This design was run with modified .lib files in place of the original ASAP7 PDK's. Gate delays, capacitances and power were changed (see the excerpt below), so these are not the results of the original ASAP7. The PDK's .lef, .gds and wire RC files are unchanged.

$ cat src/rtl/mmio_peripheral_responder.sv
// rtl/mmio_peripheral_responder.sv - MMIO responder for 0xFFFFFF00 region: PWM duty registers, timers, wait states
// Optional feature macro: MMIO_TIMER_EN builds the micros (E8) and millis (EC) timers.
module mmio_peripheral_responder #(
    parameter int CLK_FREQ_HZ = 12000000,
    parameter int WAIT_STATES = 1,
    parameter int PWM_DIV     = 47
) (
    input  logic        clk,
    input  logic        rst_n,
    input  logic        write_mem,
    input  logic [2:0]  funct3,
    input  logic [31:0] write_address,
    input  logic [31:0] write_data,
    input  logic [31:0] read_address,
    output logic [31:0] read_data,
    output logic        read_hit,
    output logic        mem_busy,
    output logic        led,
    output logic        red,
    output logic        green,
    output logic        blue
);

    typedef enum logic {
        S_IDLE,
        S_WAIT
    } state_t;

    localparam logic [3:0]  WS4       = 4'(WAIT_STATES);
    localparam bit          HAS_WAIT  = (WAIT_STATES != 0);
    localparam logic [15:0] PWM_LAST  = 16'(PWM_DIV);
    localparam int          US_DIV_I  = (CLK_FREQ_HZ / 1000000 > 0) ? (CLK_FREQ_HZ / 1000000) : 1;
    localparam logic [23:0] US_LAST   = 24'(US_DIV_I - 1);

    state_t      r_state;
    logic [3:0]  r_wait_cnt;
    logic [31:0] r_read_data;
    logic        r_read_hit;
    logic [31:0] r_last_raddr;
    logic        r_write_mem_d;
    logic [7:0]  r_led_duty;
    logic [7:0]  r_red_duty;
    logic [7:0]  r_green_duty;
    logic [7:0]  r_blue_duty;
    logic [15:0] r_presc;
    logic [7:0]  r_pwm_cnt;
    logic        r_led;
    logic        r_red;
    logic        r_green;
    logic        r_blue;

`ifdef MMIO_TIMER_EN
    logic [23:0] r_us_div;
    logic [9:0]  r_ms_div;
    logic [31:0] r_micros;
    logic [31:0] r_millis;
`endif

    logic        w_read_trig;
    logic        w_write_trig;
    logic        w_trig;
    logic        w_idle_trig;
    logic        w_rd_hit;
    logic        w_wr_hit;
    logic        w_wr_ok;
    logic        w_commit;
    logic [31:0] w_word;
    logic [31:0] w_shifted;
    logic [31:0] w_load;
    logic        w_unused;

    // High data bits of stores never reach the 8-bit duty registers.
    assign w_unused = ^write_data[31:8] ^ US_LAST[0];

    assign w_read_trig  = (read_address != r_last_raddr);
    assign w_write_trig = write_mem & ~r_write_mem_d;
    assign w_trig       = rst_n & (w_read_trig | w_write_trig);
    assign w_idle_trig  = (r_state == S_IDLE) & w_trig;
    assign mem_busy     = rst_n & ((r_state == S_WAIT) | (w_trig & HAS_WAIT));

    assign w_rd_hit = (read_address[31:8] == 24'hFFFFFF);
    assign w_wr_hit = (write_address[31:8] == 24'hFFFFFF);

    // Store legality: only sb/sh/sw, naturally aligned.
    always_comb begin
        w_wr_ok = 1'b0;
        case (funct3)
            3'b000:  w_wr_ok = 1'b1;
            3'b001:  w_wr_ok = ~write_address[0];
            3'b010:  w_wr_ok = (write_address[1:0] == 2'b00);
            default: w_wr_ok = 1'b0;
        endcase
    end

    // Duty registers live in lane 0 only; stores touching other lanes leave them alone.
    assign w_commit = w_idle_trig & w_write_trig & w_wr_hit & w_wr_ok
                    & (write_address[1:0] == 2'b00);

    // Word view of the register addressed by read_address.
    always_comb begin
        w_word = 32'h0;
        case (read_address[7:2])
            6'h3F:   w_word = {24'h0, r_led_duty};
            6'h3E:   w_word = {24'h0, r_red_duty};
            6'h3D:   w_word = {24'h0, r_green_duty};
            6'h3C:   w_word = {24'h0, r_blue_duty};
`ifdef MMIO_TIMER_EN
            6'h3B:   w_word = r_millis;
            6'h3A:   w_word = r_micros;
`endif
            default: w_word = 32'h0;
        endcase
    end

    assign w_shifted = w_word >> {read_address[1:0], 3'b000};

    // Lane extraction with sign/zero extension; misaligned or unknown sizes read 0.
    always_comb begin
        w_load = 32'h0;
        if (w_rd_hit) begin
            case (funct3)
                3'b000:  w_load = {{24{w_shifted[7]}}, w_shifted[7:0]};
                3'b001:  w_load = read_address[0] ? 32'h0 : {{16{w_shifted[15]}}, w_shifted[15:0]};
                3'b010:  w_load = (read_address[1:0] == 2'b00) ? w_word : 32'h0;
                3'b100:  w_load = {24'h0, w_shifted[7:0]};
                3'b101:  w_load = read_address[0] ? 32'h0 : {16'h0, w_shifted[15:0]};
                default: w_load = 32'h0;
            endcase
        end
    end

    // Access FSM: stretch each new access by WAIT_STATES cycles, then capture load data.
    always_ff @(posedge clk) begin
        if (!rst_n) begin
            r_state       <= S_IDLE;
            r_wait_cnt    <= 4'h0;
            r_read_data   <= 32'h0;
            r_read_hit    <= 1'b0;
            r_last_raddr  <= 32'h0;
            r_write_mem_d <= 1'b0;
        end else begin
            r_write_mem_d <= write_mem;
            case (r_state)
                S_IDLE: begin
                    if (w_trig) begin
                        if (HAS_WAIT) begin
                            r_wait_cnt <= WS4;
                            r_state    <= S_WAIT;
                        end else begin
                            r_read_data  <= w_load;
                            r_read_hit   <= w_rd_hit;
                            r_last_raddr <= read_address;
                        end
                    end
                end
                S_WAIT: begin
                    if (r_wait_cnt == 4'd1) begin
                        r_state      <= S_IDLE;
                        r_read_data  <= w_load;
                        r_read_hit   <= w_rd_hit;
                        r_last_raddr <= read_address;
                    end else begin
                        r_wait_cnt <= r_wait_cnt - 4'd1;
                    end
                end
                default: r_state <= S_IDLE;
            endcase
        end
    end

    // Duty register writes, committed once on the store's trigger cycle.
    always_ff @(posedge clk) begin
        if (!rst_n) begin
            r_led_duty   <= 8'h0;
            r_red_duty   <= 8'h0;
            r_green_duty <= 8'h0;
            r_blue_duty  <= 8'h0;
        end else if (w_commit) begin
            case (write_address[7:2])
                6'h3F:   r_led_duty   <= write_data[7:0];
                6'h3E:   r_red_duty   <= write_data[7:0];
                6'h3D:   r_green_duty <= write_data[7:0];
                6'h3C:   r_blue_duty  <= write_data[7:0];
                default: ;
            endcase
        end
    end

    // PWM timebase: prescaler then free-running 8-bit counter.
    always_ff @(posedge clk) begin
        if (!rst_n) begin
            r_presc   <= 16'h0;
            r_pwm_cnt <= 8'h0;
        end else if (r_presc == PWM_LAST) begin
            r_presc   <= 16'h0;
            r_pwm_cnt <= r_pwm_cnt + 8'd1;
        end else begin
            r_presc <= r_presc + 16'd1;
        end
    end

    // Registered active-low PWM outputs; duty 0 keeps the output off.
    always_ff @(posedge clk) begin
        if (!rst_n) begin
            r_led   <= 1'b1;
            r_red   <= 1'b1;
            r_green <= 1'b1;
            r_blue  <= 1'b1;
        end else begin
            r_led   <= ~(r_pwm_cnt < r_led_duty);
            r_red   <= ~(r_pwm_cnt < r_red_duty);
            r_green <= ~(r_pwm_cnt < r_green_duty);
            r_blue  <= ~(r_pwm_cnt < r_blue_duty);
        end
    end

`ifdef MMIO_TIMER_EN
    // Free-running microsecond and millisecond counters, wrapping at 2^32.
    always_ff @(posedge clk) begin
        if (!rst_n) begin
            r_us_div <= 24'h0;
            r_ms_div <= 10'h0;
            r_micros <= 32'h0;
            r_millis <= 32'h0;
        end else if (r_us_div == US_LAST) begin
            r_us_div <= 24'h0;
            r_micros <= r_micros + 32'd1;
            if (r_ms_div == 10'd999) begin
                r_ms_div <= 10'h0;
                r_millis <= r_millis + 32'd1;
            end else begin
                r_ms_div <= r_ms_div + 10'd1;
            end
        end else begin
            r_us_div <= r_us_div + 24'd1;
        end
    end
`endif

    assign read_data = r_read_data;
    assign read_hit  = r_read_hit;
    assign led       = r_led;
    assign red       = r_red;
    assign green     = r_green;
    assign blue      = r_blue;

endmodule

$ cat config.mk
export PLATFORM = asap7
export DESIGN_NAME = mmio_peripheral_responder
export DESIGN_NICKNAME = d
export VERILOG_FILES = /design/src/rtl/mmio_peripheral_responder.sv
export SDC_FILE = /design/constraint.sdc
export NUM_CORES = 1
export LEC_CHECK = 0
export BC_NLDM_LIB_FILES = /design/modified/asap7sc7p5t_AO_RVT_FF_nldm_211120.lib /design/modified/asap7sc7p5t_INVBUF_RVT_FF_nldm_220122.lib /design/modified/asap7sc7p5t_OA_RVT_FF_nldm_211120.lib /design/modified/asap7sc7p5t_SIMPLE_RVT_FF_nldm_211120.lib /design/modified/asap7sc7p5t_SEQ_RVT_FF_nldm_220123.lib
export BUFFER_PORTS_ARGS = -buffer_cell BUFx2_ASAP7_75t_R
export CAP_MARGIN = 25
export CORE_MARGIN = 1.5
export CORE_UTILIZATION = 35
export CORNER = BC
export DETAILED_ROUTE_END_ITERATION = 10
export GPL_ROUTABILITY_DRIVEN = 0
export GPL_TIMING_DRIVEN = 0
export PLACE_DENSITY = 0.68
export SETUP_SLACK_MARGIN = 40.0
export SKIP_CTS_REPAIR_TIMING = 1
export SYNTH_ARGS = -nofsm -noshare
export SYNTH_HDL_FRONTEND = slang
export SYNTH_SLANG_ARGS = --single-unit
$ cat constraint.sdc
# times in ps, capacitances in fF
create_clock -name clk -period 460 [get_ports clk]
set_input_delay 115 -clock clk [delete_from_list [all_inputs] [get_ports clk]]
set_output_delay 115 -clock clk [all_outputs]
set_load 5 [all_outputs]
$ cat asap7_excerpts/config.mk
# From asap7/config.mk (excerpt)
# The design's config.mk overrides what is set with ?=.
export DONT_USE_CELLS          = *x1p*_ASAP7* *xp*_ASAP7*
export DONT_USE_CELLS          += SDF* ICG*
export IO_PLACER_H             ?= M4
export IO_PLACER_V             ?= M5
export PLACE_DENSITY ?= 0.60
export MIN_ROUTING_LAYER       ?= M2
export MIN_CLK_ROUTING_LAYER   ?= M4
export MAX_ROUTING_LAYER       ?= M7
$ cat asap7_excerpts/tech.lef
# From asap7/lef/asap7_tech_1x_201209.lef (excerpt)
LAYER M1
  TYPE ROUTING ;
  DIRECTION VERTICAL ;
  PITCH 0.036 ;
  WIDTH 0.018 ;
END M1
LAYER M2
  TYPE ROUTING ;
  DIRECTION HORIZONTAL ;
  WIDTH 0.018 ;
  PITCH 0.045 0.036 ;
END M2
LAYER M3
  TYPE ROUTING ;
  DIRECTION VERTICAL ;
  PITCH 0.036 ;
  WIDTH 0.018 ;
END M3
LAYER M4
  TYPE ROUTING ;
  DIRECTION HORIZONTAL ;
  PITCH 0.048 ;
  WIDTH 0.024 ;
END M4
LAYER M5
  TYPE ROUTING ;
  DIRECTION VERTICAL ;
  PITCH 0.048 ;
  WIDTH 0.024 ;
END M5
LAYER M6
  TYPE ROUTING ;
  DIRECTION HORIZONTAL ;
  PITCH 0.064 ;
  WIDTH 0.032 ;
END M6
LAYER M7
  TYPE ROUTING ;
  DIRECTION VERTICAL ;
  PITCH 0.064 ;
  WIDTH 0.032 ;
  TYPE ROUTING ;
  DIRECTION VERTICAL ;
END M7
# From asap7/lef/asap7sc7p5t_28_R_1x_220121a.lef (excerpt)
SITE asap7sc7p5t
  CLASS CORE ;
  SIZE 0.054 BY 0.270 ;
END asap7sc7p5t
$ cat asap7_excerpts/setRC.tcl
# From asap7/setRC.tcl (excerpt)
# kohm/um and fF/um, for estimates until the routed wires are extracted.
set_layer_rc -layer M2 -resistance 4.62311E-02 -capacitance 1.84542E-01
set_layer_rc -layer M3 -resistance 3.63251E-02 -capacitance 1.53955E-01
set_layer_rc -layer M4 -resistance 2.03083E-02 -capacitance 1.89434E-01
set_layer_rc -layer M5 -resistance 1.93005E-02 -capacitance 1.71593E-01
set_layer_rc -layer M6 -resistance 1.18619E-02 -capacitance 1.76146E-01
set_layer_rc -layer M7 -resistance 1.25311E-02 -capacitance 1.47030E-01
set_wire_rc -signal -resistance 3.23151E-02 -capacitance 1.73323E-01
set_wire_rc -clock -resistance 5.13971E-02 -capacitance 1.44549E-01
$ cat asap7_excerpts/modified/cells.lib
/* modified .lib (not the original values) */
/* An excerpt, not the whole library; the values are the modified ones that the flow read. Cells:
   for some kinds of gate, the type with the most instances after synthesis (run 1). It also covers
   part of the worst setup path after layout (run 1). Some of that path's arcs have their delay
   table, with only the index points near the path's slews and loads. Where several tables fit an
   arc's edges, the slowest sets its delay; tables that set no delay on this path are left out. The
   other tables are samples, cut to their first index points. All files have the units and
   conditions of the first. Other cells, attributes and tables are omitted. */
/* /design/modified/asap7sc7p5t_AO_RVT_FF_nldm_211120.lib (modified) */
library (asap7sc7p5t_AO_RVT_FF_nldm_211120) {
  delay_model : table_lookup;
  capacitive_load_unit (1,ff);
  leakage_power_unit : "1pW";
  time_unit : "1ps";
  voltage_unit : "1V";
  nom_voltage : 0.77;
  lu_table_template (delay_template_7x7_x1) {
    variable_1 : input_net_transition;
    variable_2 : total_output_net_capacitance;
  }
  cell (AO21x1_ASAP7_75t_R) {
    area : 0.08748;
    leakage_power () {
      value : 192.735;
    }
    pin (Y) {
      direction : output;
      function : "(A1 * A2) + (B)";
      timing () {
        related_pin : "A1";
        timing_sense : positive_unate;
        timing_type : combinational;
        cell_fall (delay_template_7x7_x1) {
          index_1 ("10, 20, 40");
          index_2 ("1.44, 2.88, 5.76");
          values ( \
            "20.9808, 25.4126, 33.5193", \
            "24.367, 28.8072, 36.9203", \
            "29.3487, 33.9163, 42.16" \
          );
        }
      }
    }
    pin (A1) {
      direction : input;
      capacitance : 0.651008;
    }
    pin (A2) {
      direction : input;
      capacitance : 0.665882;
    }
    pin (B) {
      direction : input;
      capacitance : 0.666186;
    }
  }
}
/* /design/modified/asap7sc7p5t_INVBUF_RVT_FF_nldm_220122.lib (modified) */
library (asap7sc7p5t_INVBUF_RVT_FF_nldm_211120) {
  lu_table_template (delay_template_7x7_x1) {
    variable_1 : input_net_transition;
    variable_2 : total_output_net_capacitance;
  }
  cell (BUFx2_ASAP7_75t_R) {
    area : 0.0729;
    leakage_power () {
      value : 236.582;
    }
    pin (Y) {
      direction : output;
      function : "A";
      timing () {
        related_pin : "A";
        timing_sense : positive_unate;
        timing_type : combinational;
        cell_rise (delay_template_7x7_x1) {
          index_1 ("5, 10, 20");
          index_2 ("2.88, 5.76, 11.52");
          values ( \
            "11.9652, 15.2051, 21.3355", \
            "13.1787, 16.4205, 22.5498", \
            "15.3262, 18.5598, 24.6882" \
          );
        }
        cell_fall (delay_template_7x7_x1) {
          index_1 ("5, 10");
          index_2 ("1.44, 2.88, 5.76");
          values ( \
            "10.5821, 12.3283, 15.3426", \
            "11.8761, 13.6236, 16.6147" \
          );
        }
      }
    }
    pin (A) {
      direction : input;
      capacitance : 0.577042;
    }
  }
  cell (INVx1_ASAP7_75t_R) {
    area : 0.04374;
    leakage_power () {
      value : 54.7952;
    }
    pin (Y) {
      direction : output;
      function : "!A";
      timing () {
        related_pin : "A";
        timing_sense : negative_unate;
        timing_type : combinational;
        cell_rise (delay_template_7x7_x1) {
          index_1 ("5, 10");
          index_2 ("0.72, 1.44, 2.88");
          values ( \
            "4.53029, 6.25288, 9.62597", \
            "5.8195, 7.71972, 11.0776" \
          );
        }
      }
    }
    pin (A) {
      direction : input;
      capacitance : 0.622182;
    }
  }
}
/* /design/modified/asap7sc7p5t_OA_RVT_FF_nldm_211120.lib (modified) */
library (asap7sc7p5t_OA_RVT_FF_nldm_211120) {
  lu_table_template (delay_template_7x7_x1) {
    variable_1 : input_net_transition;
    variable_2 : total_output_net_capacitance;
  }
  power_lut_template (power_template_7x7_x1) {
    variable_1 : input_transition_time;
    variable_2 : total_output_net_capacitance;
  }
  cell (OA211x2_ASAP7_75t_R) {
    area : 0.11664;
    leakage_power () {
      value : 243.911;
    }
    pin (Y) {
      direction : output;
      function : "(A1 * B * C) + (A2 * B * C)";
      timing () {
        related_pin : "A1";
        timing_sense : positive_unate;
        timing_type : combinational;
        cell_rise (delay_template_7x7_x1) {
          index_1 ("5, 10, 20");
          index_2 ("1.44, 2.88");
          values ( \
            "21.6821, 24.9127", \
            "23.2721, 26.3956", \
            "26.3336, 29.5328" \
          );
        }
      }
      internal_power () {
        related_pin : "C";
        when : "(!A1 * A2 * B)";
        rise_power (power_template_7x7_x1) {
          index_1 ("5, 10, 20");
          index_2 ("1.44, 2.88, 5.76");
          values ( \
            "0.35555, 0.364845, 0.379151", \
            "0.352253, 0.361233, 0.375663", \
            "0.348161, 0.355747, 0.360172" \
          );
        }
      }
    }
    pin (A1) {
      direction : input;
      capacitance : 0.481638;
    }
    pin (A2) {
      direction : input;
      capacitance : 0.507673;
    }
    pin (B) {
      direction : input;
      capacitance : 0.388945;
    }
    pin (C) {
      direction : input;
      capacitance : 0.398062;
    }
  }
}
/* /design/modified/asap7sc7p5t_SIMPLE_RVT_FF_nldm_211120.lib (modified) */
library (asap7sc7p5t_SIMPLE_RVT_FF_nldm_250407) {
  lu_table_template (delay_template_7x7) {
    variable_1 : input_net_transition;
    variable_2 : total_output_net_capacitance;
  }
  power_lut_template (power_template_7x7) {
    variable_1 : input_transition_time;
    variable_2 : total_output_net_capacitance;
  }
  cell (AND2x2_ASAP7_75t_R) {
    area : 0.08748;
    pin (Y) {
      direction : output;
      function : "(A * B)";
      timing () {
        related_pin : "B";
        timing_sense : positive_unate;
        timing_type : combinational;
        cell_fall (delay_template_7x7) {
          index_1 ("10, 20, 40");
          index_2 ("1.44, 2.88");
          values ( \
            "12.6129, 14.4301", \
            "15.2034, 17.0081", \
            "19.0995, 21.0184" \
          );
        }
      }
    }
    pin (A) {
      direction : input;
      capacitance : 0.599459;
    }
    pin (B) {
      direction : input;
      capacitance : 0.611632;
    }
  }
  cell (AND3x1_ASAP7_75t_R) {
    area : 0.08748;
    cell_leakage_power : 175.392;
    leakage_power () {
      value : 175.392;
    }
    pin (Y) {
      direction : output;
      function : "(A * B * C)";
    }
    pin (A) {
      direction : input;
      capacitance : 0.692521;
    }
    pin (B) {
      direction : input;
      capacitance : 0.649194;
    }
    pin (C) {
      direction : input;
      capacitance : 0.684142;
    }
  }
  cell (MAJx2_ASAP7_75t_R) {
    area : 0.13122;
    cell_leakage_power : 270.061;
    leakage_power () {
      value : 270.061;
    }
    pin (Y) {
      direction : output;
      function : "(A * B) + (A * C) + (B * C)";
      timing () {
        related_pin : "A";
        timing_sense : positive_unate;
        timing_type : combinational;
        cell_rise (delay_template_7x7) {
          index_1 ("5, 10");
          index_2 ("1.44, 2.88, 5.76");
          values ( \
            "19.9275, 23.0106, 28.2848", \
            "21.6594, 24.7377, 29.9991" \
          );
        }
      }
    }
    pin (A) {
      direction : input;
      capacitance : 0.81851;
    }
    pin (B) {
      direction : input;
      capacitance : 1.55087;
    }
    pin (C) {
      direction : input;
      capacitance : 1.33555;
    }
  }
  cell (NAND2x1_ASAP7_75t_R) {
    area : 0.08748;
    cell_leakage_power : 92.0087;
    leakage_power () {
      value : 92.0087;
    }
    pin (Y) {
      direction : output;
      function : "(!A) + (!B)";
      timing () {
        related_pin : "A";
        timing_sense : negative_unate;
        timing_type : combinational;
        cell_rise (delay_template_7x7) {
          index_1 ("5, 10, 20");
          index_2 ("0.72, 1.44");
          values ( \
            "6.97945, 8.78148", \
            "8.45458, 10.2674", \
            "11.0649, 13.2218" \
          );
        }
      }
      internal_power () {
        related_pin : "B";
        rise_power (power_template_7x7) {
          index_1 ("5, 10");
          index_2 ("0.72, 1.44");
          values ( \
            "0.349639, 0.382269", \
            "0.318892, 0.347201" \
          );
        }
      }
    }
    pin (A) {
      direction : input;
      capacitance : 1.32715;
    }
    pin (B) {
      direction : input;
      capacitance : 1.32908;
    }
  }
  cell (NOR2x1_ASAP7_75t_R) {
    area : 0.08748;
    cell_leakage_power : 103.214;
    leakage_power () {
      value : 103.214;
    }
    pin (Y) {
      direction : output;
      function : "(!A * !B)";
      timing () {
        related_pin : "A";
        timing_sense : negative_unate;
        timing_type : combinational;
        cell_rise (delay_template_7x7) {
          index_1 ("5, 10");
          index_2 ("0.72, 1.44");
          values ( \
            "6.10934, 7.81028", \
            "7.20671, 8.96194" \
          );
        }
      }
    }
    pin (A) {
      direction : input;
      capacitance : 1.44896;
    }
    pin (B) {
      direction : input;
      capacitance : 1.46857;
    }
  }
  cell (OR4x1_ASAP7_75t_R) {
    area : 0.10206;
    cell_leakage_power : 96.9719;
    leakage_power () {
      value : 96.9719;
    }
    pin (Y) {
      direction : output;
      function : "(A) + (B) + (C) + (D)";
      timing () {
        related_pin : "A";
        timing_sense : positive_unate;
        timing_type : combinational;
        cell_fall (delay_template_7x7) {
          index_1 ("10, 20");
          index_2 ("1.44, 2.88");
          values ( \
            "27.9344, 33.056", \
            "30.8673, 35.9836" \
          );
        }
      }
    }
    pin (A) {
      direction : input;
      capacitance : 0.788316;
    }
    pin (B) {
      direction : input;
      capacitance : 0.736374;
    }
    pin (C) {
      direction : input;
      capacitance : 0.734801;
    }
    pin (D) {
      direction : input;
      capacitance : 0.756532;
    }
  }
  cell (XNOR2x2_ASAP7_75t_R) {
    area : 0.16038;
    cell_leakage_power : 282.488;
    leakage_power () {
      value : 282.488;
    }
    pin (Y) {
      direction : output;
      function : "(A * B) + (!A * !B)";
      timing () {
        related_pin : "A";
        timing_sense : negative_unate;
        timing_type : combinational;
        when : "!B";
        cell_fall (delay_template_7x7) {
          index_1 ("10, 20, 40");
          index_2 ("1.44, 2.88, 5.76");
          values ( \
            "17.5749, 19.3271, 22.2146", \
            "19.1987, 20.9432, 23.8311", \
            "21.4027, 23.1475, 26.03" \
          );
        }
      }
    }
    pin (A) {
      direction : input;
      capacitance : 1.04977;
    }
    pin (B) {
      direction : input;
      capacitance : 0.98391;
    }
  }
}
/* /design/modified/asap7sc7p5t_SEQ_RVT_FF_nldm_220123.lib (modified) */
library (asap7sc7p5t_SEQ_RVT_FF_nldm_220123) {
  lu_table_template (delay_template_7x7) {
    variable_1 : input_net_transition;
    variable_2 : total_output_net_capacitance;
  }
  power_lut_template (passive_power_template_7x1) {
    variable_1 : input_transition_time;
  }
  cell (DFFHQNx1_ASAP7_75t_R) {
    area : 0.2916;
    leakage_power () {
      value : 277.284;
    }
    pin (QN) {
      direction : output;
      function : "IQN";
      timing () {
        related_pin : "CLK";
        timing_sense : non_unate;
        timing_type : rising_edge;
        cell_rise (delay_template_7x7) {
          index_1 ("5, 10, 20");
          index_2 ("0.72, 1.44, 2.88");
          values ( \
            "26.6664, 29.2981, 33.601", \
            "27.909, 30.5092, 34.817", \
            "29.9344, 32.5678, 36.8699" \
          );
        }
      }
    }
    pin (CLK) {
      direction : input;
      capacitance : 0.652512;
      internal_power () {
        when : "(!D * !QN)";
        fall_power (passive_power_template_7x1) {
          index_1 ("5, 10");
          values ( \
            "0.671543, 0.666122" \
          );
        }
      }
    }
    pin (D) {
      direction : input;
      capacitance : 0.776687;
    }
    ff (IQN,IQNN) {
      clocked_on : "CLK";
      next_state : "!D";
    }
  }
}
The following results are with the modified .lib, not the original.
# Word level (Yosys, flattened, before mapping)
# Cells that the tools add are included.
[classes]
add_sub_neg = 3
n_lt_le_gt_ge = 4
n_eq_ne = 19
shifts = 1
muxes = 13
n_bitwise = 18
reduce_logical = 10
[ops]
columns = ["op", "count"]
rows = [
  ["32-bit one-hot mux with 5 select lines", 1],
  ["32-bit two-way mux", 3],
  ["24-bit == test (second input constant)", 2],
  ["6-bit == test (second input constant)", 8],
  ["8-bit less-than comparator", 4],
  ["32-bit inequality test", 1],
  ["8-bit one-hot mux with 4 select lines", 1],
  ["32-bit by 5-bit >> shifter with 16-bit output", 1],
  ["16-bit by 1-bit adder with 16-bit output (second input constant)", 1],
  ["16-bit by 6-bit == test with 1-bit output (second input constant)", 1],
  ["16-bit two-way mux", 1],
  ["2-bit AND reduction", 6],
  ["8-bit by 1-bit adder with 8-bit output (second input constant)", 1],
  ["1-bit AND", 8],
  ["4-bit two-way mux", 2],
  ["1-bit NOT", 8],
  ["4-bit one-hot mux with 2 select lines", 1],
  ["3-bit == test (second input constant)", 2],
  ["4-bit by 1-bit == test with 1-bit output (second input constant)", 1],
  ["2-bit zero test", 2],
  ["2-bit inequality test (second input constant)", 2],
  ["4-bit by 1-bit subtractor with 4-bit output (second input constant)", 1],
  ["3-bit by 1-bit == test with 1-bit output (second input constant)", 1],
  ["3-bit by 2-bit == test with 1-bit output (second input constant)", 1],
  ["6 further kinds", 8],
]
[word_totals]
regBits = 131
out_inout_bits = 38
elab_cells = 84

# Longest topological paths before layout
# Gate-level depths: netlist (run 1).
[logic_depth]
ltp_word = 10
mapped_depth = 8

# Least setup slack after synthesis (run 1)
# OpenSTA, ideal clock, no wires.
[synth_path]
path_type = "input to output"
startpoint = "in read_address[30]"
endpoint = "out mem_busy"
arrival_ps = 268.2
t_required_ps = 345.0
setup_slack_ps = 76.8
stages = 6
path_buffers = 0
path_cell_list = "XNOR2x2 OR4x1 OR5x1 OR4x1 AO21x1 AND2x2"
[synth_between]
elab_chain_cells = 5
[synth_rtl]
columns = ["element", "line_no", "text"]
rows = [
  ["start, declared", "14", "input logic [31:0] read_address,"],
  ["32-bit inequality test", "75", "assign w_read_trig = (read_address != r_last_raddr);"],
  ["1-bit bitwise OR", "77", "assign w_trig = rst_n & (w_read_trig | w_write_trig);"],
  ["1-bit AND", "77", ""],
  ["1-bit bitwise OR", "79", "assign mem_busy = rst_n & ((r_state == S_WAIT) | (w_trig & HAS_WAIT));"],
  ["1-bit AND", "79", ""],
  ["end, declared", "17", "output logic mem_busy,"],
]
# No other way between the ends.

# Worst setup path in the final report (run 1)
[layout_path]
startpoint = "in read_address[3]"
endpoint = "out mem_busy"
# The elaborated chain is that of the path after synthesis.

# The excerpt's cells in the synthesized netlist (run 1)
[synth_cell_usage]
columns = ["cell_type", "count", "total_area_um2"]
rows = [
  ["DFFHQNx1", 108, 31.493],
  ["NAND2x1", 91, 7.961],
  ["OA211x2", 72, 8.398],
  ["INVx1", 66, 2.887],
  ["BUFx2", 56, 4.082],
  ["AND3x1", 28, 2.449],
  ["AND2x2", 24, 2.100],
  ["XNOR2x2", 22, 3.528],
  ["AO21x1", 16, 1.400],
  ["OR4x1", 15, 1.531],
  ["NOR2x1", 9, 0.787],
  ["MAJx2", 4, 0.525],
  ["other types (22)", 117, 14.288],
  ["total", 628, 81.429],
]

# Worst setup path after layout (run 1), arc by arc
# Loads are pin plus wire capacitance. Wire resistance can move a delay away from a plain table lookup.
[layout_launch]
path_type = "input to output"
input_arrival_ps = 115.0
[layout_arcs]
columns = ["cell_type", "arc", "edge_in_out", "input_wire_delay_ps", "in_slew_ps", "fanout", "load_cap_fF", "cell_delay_ps"]
rows = [
  ["BUFx2", "A to Y", "rise to rise", 0.1, 0.4, 6, 5.07, 12.9],
  ["XNOR2x2", "A to Y", "rise to fall", 0.7, 15.2, 1, 1.72, 18.7],
  ["OR4x1", "C to Y", "fall to fall", 0.3, 6.5, 1, 1.19, 29.5],
  ["OR5x1", "A to Y", "fall to fall", 0.2, 13.5, 1, 1.42, 32.4],
  ["OR4x1", "A to Y", "fall to fall", 0.2, 16.6, 2, 2.03, 31.8],
  ["AO21x1", "A1 to Y", "fall to fall", 0.4, 18.7, 2, 1.45, 23.9],
  ["AND2x2", "B to Y", "fall to fall", 0.1, 13.0, 1, 1.04, 12.8],
  ["BUFx2", "A to Y", "fall to fall", 0.2, 5.3, 1, 5.16, 14.5],
]
[layout_capture]
arrival_ps = 294.2
t_required_ps = 345.0
setup_slack_ps = 50.8

The following results are with the modified .lib, not the original.
==> run metrics, run 1 <==
Final #Nets 859; Layout area overhead 17.92%; fmax 2444 MHz; largest net degree at the start of global routing 26; PD cells 7425 nW/um^2; Root Driver BUFx4; DR iter-0 viols 168; Switching Share 30.36%; Initial Utilization 35.37%; total number of H-tree levels 3; Reg-to-Reg Start r_presc[0]; worst stage delay on the critical path 32 ps; Final Max Slew Viols 0; Clock Skew 5.022 ps; syn avg cell area 0.1297 sq um; FF+latch count, synth 108; iteration count of the initial detailed-routing pass 4; drt total wl 1933 um; dpl hpwl 1522 um; final period utilization 88.95%; DRC viols 0; switching power 0.2165 mW; first-pass GRT wire length 2986 um; IO Pins 140; Die H 18.25 um; CP Launch Type primary input; vias in the first global route 5685; worst slew pin tran 88.03 ps; # port buffers 115; via-per-instance ratio 7.255; reg2reg setup slack 214 ps; CP max FO 6; Leak 132.0 nW; CP startpoint read_address[3]; YS warnings 1; DRT M2 WL 784 um; Worst R2R Path Depth 6; Final setup viols 0; Hold Path Origin r_presc[9]; Sequential Power Share 48.9%; RSZ-0062 raised after global routing no; Clock Sink Count 108; Worst VDD drop 2.911 mV; ANT cells 0; Setup TNS 0 ps; Reg clk slew, reported paths 23 ps; clock latency on the worst-skew pair 44 ps; CP max stage cell OR5x1; DR WL/cell 2.212 um; Hold Path Class reg2reg; final-report hold violation count 0; Max-slew headroom 72.49%; Synth async-reset ratio 0%; hold_ws 39.90 ps; status finished, final reports clean; Yosys cell types 34; total track usage 6.813%; Seq/Total Area, Yosys 38.68%; Post-Syn Instances 628; Post-Syn Nets 730; combinational group share of total power 14.9%; fraction of layout cells with a size suffix above 1 43.57%; std cell rows 56; RR Endpoint r_presc[15]; die area 333.2 sq um; maximum clock path buffer count 2; CTS tree done; number of CTS-inserted buffers 9; Mapped Area 81.43 sq um; critical path class in2out; DIE WIDTH 18.25 um; M3 routed WL 853 um; Antenna Nets Post-Route 0; Critical Path AT 294 ps; min cycle time layout 409.2 ps; critical path capture point type primary output; aggregate global routing overflow 0; Pint 0.4963 mW; crit path cell chain BUFx2, XNOR2x2, OR4x1, OR5x1, OR4x1, AO21x1, AND2x2, BUFx2; via count 6341; WP data required 345 ps; Clk pwr share 36.2%; Critical Path Sink mem_busy; max-cap check violation count 0; core box area 230.2 sq um; Most used DFF post-synth DFFHQNx1; WL M4 239 um
[layout by cell type, fill, tap and decap left out, types with 15 or more instances in the layout]
master	n
OR4x1	15
INVx1	66
OA211x2	72
AND2x2	24
AO32x1	15
BUFx2	171
NAND2x1	91
DFFHQNx1	108
XNOR2x2	22
AND3x1	28
AO21x1	16
AND4x1	16
[layout make-up]
class,count,area (sq um)
fillers,1131,134.2
plain buffers,56,4.082
clock inverters,6,1.618
well taps,112,3.266
multi-input cells,398,42.97
repair buffers,118,8.646
flip-flops and latches,108,31.49
clock buffers,10,1.064
inverters,66,2.887
[cell usage after synthesis (all sizes together), types with 13 or more instances]
cell type / count / area [sq um]
NAND2: 91 / 7.961
BUF: 56 / 4.082
XNOR2: 22 / 3.528
DFFHQN: 108 / 31.49
AO32: 15 / 1.750
AND4: 17 / 1.750
AND3: 28 / 2.449
AO21: 16 / 1.400
AND2: 25 / 2.245
AO221: 14 / 2.041
OR4: 17 / 1.764
INV: 66 / 2.887
OA211: 72 / 8.398
OR3: 13 / 1.225
AO22: 13 / 1.706
[kinds of logic (layout without fill, tap and decap cells)]
family                   Yosys count  count (layout)  share of synthesized area (%)
AO/OA/AOI/OAI                    150             150                          22.24
XOR/XNOR                          25              25                          4.924
flip-flops                       108             108                          38.68
adder cells (fa/ha/maj)            4               4                         0.6446
buffers and inverters            122             256                          8.559
AND/OR/NAND/NOR                  219             219                          24.96
[per-layer routing]
metal | track usage, % | vias up | part of all wire, %
M7 | 0 | - | 0
M6 | 0 | 0 | 0
M5 | 1.728 | 0 | 2.8
M4 | 2.804 | 56 | 12
M3 | 12.42 | 404 | 44
M2 | 16.46 | 3402 | 41
M1 | - | 2479 | -
[worst max-delay path, delay by kind of cell]
kind / cells / cell delay [ps]
AND/OR/NAND/NOR: 4 / 107
XOR/XNOR: 1 / 19
buffers and inverters: 2 / 27
AO/OA/AOI/OAI: 1 / 24
[sequential cells by signal (all words and copies together), names as in the netlist]
signal / flops
red: 1
r_write_mem_d: 1
r_pwm_cnt: 8
blue: 1
r_state: 1
r_presc: 16
read_data: 9
r_led_duty: 8
r_wait_cnt: 4
r_green_duty: 8
r_red_duty: 8
r_blue_duty: 8
read_hit: 1
led: 1
r_last_raddr: 32
green: 1
[through the flow]
stage	cell area, sq um	cells	power, mW	worst slack (ps)	util (%)
after floorplan	81.43	628	0.4320	76.80	-
after global placement	93.08	855	0.4674	36.38	40.43
after CTS	95.76	871	0.7140	35.80	41.59
after global routing	96.02	874	0.7281	45.83	41.70
after detailed placement	93.08	855	0.4676	36.27	40.43
final	96.02	874	0.7129	50.82	41.70
[how the worst min path moves through the flow]
stage	endpoint	slack, ps	depth (start not counted)
3_3_place_gp	r_presc[0]	39	1
6_report	r_presc[9]	40	2
4_1_cts	r_presc[9]	40	2
3_5_place_dp	r_presc[9]	39	2
2_1_floorplan	r_presc[0]	37	1
5_1_grt	r_presc[9]	41	2
[power groups by stage]
stage | logic [mW] | registers [mW] | clock network [mW]
3_3_place_gp | 0.106 | 0.362 | 0
4_1_cts | 0.106 | 0.348 | 0.259
5_1_grt | 0.110 | 0.349 | 0.269
3_5_place_dp | 0.106 | 0.362 | 0
6_report | 0.106 | 0.348 | 0.258
2_1_floorplan | 0.0715 | 0.360 | 0
No activity file was read; power rests on OpenSTA's default activity.
==> inputs of run 2 (changes only) <==
Settings changed: ABC_AREA set to 1, PLACE_DENSITY 0.68 to 0.67.
The following results are with the modified .lib, not the original.
==> run 2 against run 1 <==
Against the previous run:
- non-clock buffer count is 8 lower
- sequential share of layout area is 2.7 points lower
- largest cell class unchanged
- cell count is 12% higher
- critical path type unchanged
- core utilization is 0.11 points higher
- critical path depth is 1 higher
- clock-buffer cell count stayed put
==> run metrics, run 2 <==
worst slew pin tran 86.05 ps (-1.984 ps); DRC viols 0 (unchanged); Worst R2R Path Depth 10 (+4); Reg clk slew, reported paths 22 ps (about the same); Max-slew headroom 73.11% (+0.62 points); total track usage 6.421% (-0.39 points); CP max stage cell NOR2x1; Finished Cell Area 104.7 sq um (+9.0%); # port buffers 115 (unchanged); Reg-to-Reg Start r_last_raddr[24]; reg2reg setup slack 259 ps (+45 ps); Post-Syn Instances 728 (+16%); via-per-instance ratio 6.559 (-9.6%); total power 0.7463 mW (+4.7%); RSZ-0062 raised after global routing no; final period utilization 82.00% (-6.9 points); Top reg by flops r_last_raddr; crit path cell chain BUFx2, XOR2x2, AND3x1, AND2x2, AND3x1, AOI21x1, NOR2x1, NOR2x1, BUFx2; core box area 250.3 sq um (+8.7%); dpl hpwl 1539 um (+1.1%); hold_ws 34.23 ps (-5.663 ps); most frequent cells in the layout 158 x BUFx2, 108 x DFFHQNx1, 101 x INVx1, 58 x NAND2x1, 53 x AND2x2; vias in the first global route 5964 (+4.9%); most common cell in the netlist DFFHQNx1; Root Driver BUFx4; syn avg cell area 0.1236 sq um (-4.7%); Critical Path AT 262 ps (-32 ps); Non-Filler Instances 975 (+12%); M3 routed WL 919 um (+7.7%); aggregate global routing overflow 0 (unchanged); ANT cells 0 (unchanged); Final Max Slew Viols 0 (unchanged); FF+latch count, synth 108 (unchanged); CP max FO 6 (unchanged); fmax 2651 MHz (+8.5%); WP data required 345 ps (about the same); most used routing layer M2; Yosys cell types 34 (unchanged); min cycle time layout 377.2 ps (-31.97 ps); std cell rows 58 (+3.6%); hold path endpoint r_last_raddr[0]; Util after Layout 41.81% (+0.11 points); Hold Path Origin r_last_raddr[0]; Die H 19.03 um (+4.3%); Hold Path Class reg2reg; Leak 152.0 nW (+15%); GR Util M3 12.47% (+0.049 points); WL M4 153 um (-36%); post-synth top area cell DFFHQNx1; critical path class in2out; Worst VDD drop 2.599 mV (-11%); worst stage delay on the critical path 25 ps (-8 ps); max FFs per register 32 (unchanged); Mapped Area 89.97 sq um (+10%); switching power 0.2172 mW (+0.34%); IO Pins 140 (unchanged); maximum clock path buffer count 2 (unchanged); PD cells 7131 nW/um^2 (-4.0%); status finished, final reports clean; Synth area leaders DFFHQNx1 35%, OAI21x1 6.4%, XOR2x2 6.1%; total number of H-tree levels 3 (unchanged); Final setup viols 0 (unchanged); Clk pwr share 38.2% (+2.0 points); DR WL/cell 1.979 um (-10%); largest net degree at the start of global routing 25 (-3.8%); Final #Nets 956 (+11%); critical path capture point type primary output; die area 362.3 sq um (+8.7%); drt total wl 1930 um (-0.16%); pre-CTS WS 83.03 ps (+46.76 ps); Commonest cells post-synth 108 x DFFHQNx1, 101 x INVx1, 58 x NAND2x1, 53 x AND2x2, 52 x NOR2x1; RR Endpoint r_green_duty[5]; hold path depth 1 (-1); area share of the largest cell type after synthesis 35.00% (-3.7 points); CP Launch Type primary input; Antenna Nets Post-Route 0 (unchanged); grt M4 use 2.306% (-0.50 points); final-report hold violation count 0 (unchanged); DRT M2 WL 784 um (unchanged); via count 6395 (+0.85%); Post-Syn Nets 830 (+14%); combinational group share of total power 15.6% (+0.7 points); final worst setup slack 82.78 ps (+31.97 ps); Synth async-reset ratio 0% (unchanged); most common cell after layout, fill and taps aside BUFx2; YS warnings 1 (unchanged); dpl cells 959 (+12%); DR iter-0 viols 129 (-23%); placed standard-cell area 101.7 sq um (+9.3%); CTS tree done; Clock Sink Count 108 (unchanged); Initial Utilization 35.94% (+0.58 points); Sequential Power Share 46.2% (-2.7 points); number of CTS-inserted buffers 9 (unchanged); Layout area overhead 16.32%; Most used DFF post-synth DFFHQNx1; Setup TNS 0 ps (unchanged); iteration count of the initial detailed-routing pass 4 (unchanged); Clock Skew 6.006 ps (+0.9840 ps); max-cap check violation count 0 (unchanged); fraction of layout cells with a size suffix above 1 39.46% (-4.1 points); DIE WIDTH 19.03 um (+4.3%); GRT M2 Usage 14.38% (-2.1 points); Pint 0.5289 mW (+6.6%); Seq/Total Area, Yosys 35.00% (-3.7 points); Switching Share 29.11% (-1.3 points); first-pass GRT wire length 2991 um (+0.17%); clock latency on the worst-skew pair 44 ps (about the same)
==> run 2: cell types whose count changed after synthesis, sizes merged, moves of 13 or more <==
cell / before / now
XNOR2: 22 / 4
OR3: 13 / 0
AOI21: 0 / 19
OR4: 17 / 3
NOR2: 9 / 60
OAI21: 5 / 49
INV: 66 / 104
NAND2: 91 / 60
AO221: 14 / 0
AND2: 25 / 54
XOR2: 3 / 35
AO21: 16 / 33
OA211: 72 / 29
==> run 2: power by group through the flow <==
stage | Sequential (mW) | Clock, mW | Combinational, mW
2_1_floorplan | 0.358 | 0 | 0.0842
3_3_place_gp | 0.358 | 0 | 0.116
3_5_place_dp | 0.358 | 0 | 0.116
4_1_cts | 0.345 | 0.288 | 0.117
5_1_grt | 0.346 | 0.300 | 0.120
6_report | 0.345 | 0.285 | 0.116
==> run 2: cells by family after synthesis <==
family / synth area share (%)
XOR/XNOR: 7.000
AO/OA/AOI/OAI: 21.20
flip-flops: 35.00
adder cells (fa/ha/maj): 0.5834
AND/OR/NAND/NOR: 26.40
buffers and inverters: 9.820
==> run 2: final cells by class <==
cell class / count / area, sq um
plain buffers: 51 / 4.243
clock buffers: 10 / 1.356
clock inverters: 6 / 1.560
fillers: 1288 / 145.7
inverters: 104 / 4.593
multi-input cells: 465 / 49.64
flip-flops and latches: 108 / 31.49
well taps: 116 / 3.383
repair buffers: 115 / 8.384
==> run 2: metal layers <==
metal  share of wire, %  vias up
M3                   48      297
M5                  3.8        0
M6                    0        0
M2                   41     3375
M4                  7.9       77
M7                    0        -
M1                    -     2646
==> run 2: worst max path at each step <==
stage	cells after the start	start	endpoint
final	9	read_address[4]	mem_busy
after global routing	9	read_address[4]	mem_busy
after CTS	9	read_address[4]	mem_busy
after detailed placement	9	read_address[4]	mem_busy
after global placement	9	read_address[4]	mem_busy
after floorplan	7	read_address[0]	mem_busy
==> run 2: worst max-delay path: cells and delay by family <==
family          cells  cell delay [ps]
xor+xnor            1               16
simple gates        5               77
buf+inv             2               29
compound gates      1               22
==> inputs of run 3 (changes only) <==
Clock period 460 ps to 380 ps, I/O delays scaled along.
The following results are with the modified .lib, not the original.
==> run 3 against run 2 <==
Against the previous run:
- sequential share of layout area decreased by 0.050 points
- clock skew about the same
- sequential power increased by 21%
- cell area increased by 0.17%
- combinational power increased by 22%
- global-route usage unchanged
- non-clock buffer count increased by 2
- setup slack got worse by 31 ps
- cell count increased by 0.21%
- die area unchanged
- first-iteration DRC count increased by 3.1%
- total power increased by 21%
- largest cell class unchanged
==> run metrics, run 3 (synthesized netlist as in run 2, its figures left out) <==
fraction of layout cells with a size suffix above 1 39.61% (+0.14 points); most frequent cells in the layout 158 x BUFx2, 108 x DFFHQNx1, 101 x INVx1, 58 x NAND2x1, 53 x AND2x2; via-per-instance ratio 6.548 (-0.17%); Clk pwr share 38.2% (about the same); Antenna Nets Post-Route 0 (unchanged); WL M4 148 um (-3.3%); Reg clk slew, reported paths 22 ps (about the same); Final setup viols 0 (unchanged); total number of H-tree levels 3 (unchanged); most common cell after layout, fill and taps aside BUFx2; std cell rows 58 (unchanged); DRC viols 0 (unchanged); family with the most delay on the worst path simple AND/OR/NAND/NOR gates; # port buffers 115 (unchanged); aggregate global routing overflow 0 (unchanged); drt total wl 1928 um (-0.10%); Root Driver BUFx4; max FFs per register 32 (unchanged); worst slew pin tran 85.93 ps (-0.1225 ps); total track usage 6.421% (unchanged); Finished Cell Area 104.8 sq um (+0.17%); Sequential Power Share 46.1% (about the same); Pint 0.6414 mW (+21%); die area 362.3 sq um (unchanged); WP data required 285 ps (-60 ps); crit path cell chain BUFx2, XOR2x2, AND3x1, AND2x2, AND3x1, AOI21x1, NOR2x1, NOR2x1, BUFx2; min cycle time layout 328.6 ps; DR WL/cell 1.973 um (-0.31%); Max-slew headroom 73.15% (about the same); Initial Utilization 35.94% (unchanged); Die H 19.03 um (unchanged); vias in the first global route 5964 (unchanged); status finished, final reports clean; DRT M2 WL 792 um (+1.0%); placed standard-cell area 101.7 sq um (unchanged); final period utilization 86.47%; Clock Skew 6.029 ps (+0.02351 ps); combinational group share of total power 15.7% (about the same); CP Launch Type primary input; worst stage delay on the critical path 22 ps (-3 ps); critical path class in2out; CP max FO 6 (unchanged); Worst VDD drop 3.165 mV (+22%); first-pass GRT wire length 2991 um (unchanged); Setup TNS 0 ps (unchanged); DIE WIDTH 19.03 um (unchanged); PD cells 8637 nW/um^2 (+21%); RSZ-0062 raised after global routing no; Layout area overhead 16.51%; ANT cells 0 (unchanged); Switching Share 29.15% (+0.040 points); Critical Path AT 234 ps (-29 ps); number of CTS-inserted buffers 9 (unchanged); max-cap check violation count 0 (unchanged); clock latency on the worst-skew pair 44 ps (about the same); Util after Layout 41.88% (+0.070 points); M3 routed WL 913 um (-0.65%); Leak 152.3 nW (+0.23%); maximum clock path buffer count 2 (unchanged); DR iter-0 viols 133 (+3.1%); fmax 3043 MHz; Clock Sink Count 108 (unchanged); largest net degree at the start of global routing 25 (unchanged); pre-CTS WS 43.03 ps (-40.00 ps); CP max stage cell AOI21x1; dpl hpwl 1539 um (unchanged); final-report hold violation count 0 (unchanged); hold_ws 34.23 ps (-0.001400 ps); iteration count of the initial detailed-routing pass 3 (-1); Hold Path Class reg2reg; crit path buf inv count 2 (unchanged); via count 6397 (+0.031%); final worst setup slack 51.41 ps (-31.37 ps); critical path capture point type primary output; CTS tree done; Final #Nets 958 (+0.21%); switching power 0.2639 mW (+21%); core box area 250.3 sq um (unchanged); IO Pins 140 (unchanged); Top reg by flops r_last_raddr; Final Max Slew Viols 0 (unchanged)
==> run 3: cell types whose count changed in the layout (fill, tap and decap cells not counted) <==
cell and delta:
BUFx3 +2
==> run 3: layout make-up <==
cell class              instances  area, sq um
inverters                     104        4.593
clock buffers                  10        1.356
fillers                      1290        145.5
multi-input cells             465        49.64
repair buffers                117        8.558
flip-flops and latches        108        31.49
well taps                     116        3.383
plain buffers                  51        4.243
clock inverters                 6        1.560
==> run 3: final timing paths <==
path / startpoint / end / slack [ps] / cells past startpoint
worst max-delay path: read_address[4] / mem_busy / 51 / 9
worst min-delay path: r_last_raddr[0] / r_last_raddr[0] / 34 / 1
worst max register to register: r_last_raddr[24] / r_led_duty[5] / 179 / 10
worst min register to register: r_last_raddr[0] / r_last_raddr[0] / 34 / 1
==> run 3: metal layers <==
layer	GRT usage, %	vias to the layer above	share of wire, %
M7	0	-	0
M6	0	0	0
M5	2.252	0	3.8
M4	2.306	75	7.7
M3	12.47	299	47
M2	14.38	3373	41
M1	-	2650	-
==> run 3: power by group through the flow <==
stage          combinational [mW]  clock, mW  sequential, mW
3_5_place_dp                0.141          0           0.434
5_1_grt                     0.147      0.363           0.418
4_1_cts                     0.141      0.349           0.418
3_3_place_gp                0.141          0           0.434
6_report                    0.142      0.346           0.417
2_1_floorplan               0.102          0           0.433
==> run 3: metrics by stage <==
| step | power [mW] | std cells |
|---|---|---|
| floorplan | 0.5348 | 728 |
| global placement | 0.5741 | 959 |
| detailed placement | 0.5745 | 959 |
| CTS | 0.9076 | 975 |
| global route | 0.9280 | 977 |
| finish | 0.9054 | 977 |
==> run 3: worst register-to-register path: stages (launching register included) <==
cell	delay [ps]
DFFHQNx1	37
XOR2x2	14
AND3x1	11
AND2x4	12
NAND2x2	7
NOR2x1	8
AOI21x1	27
AND4x2	37
BUFx6f	18
OAI21x1	16
NOR2x2	8
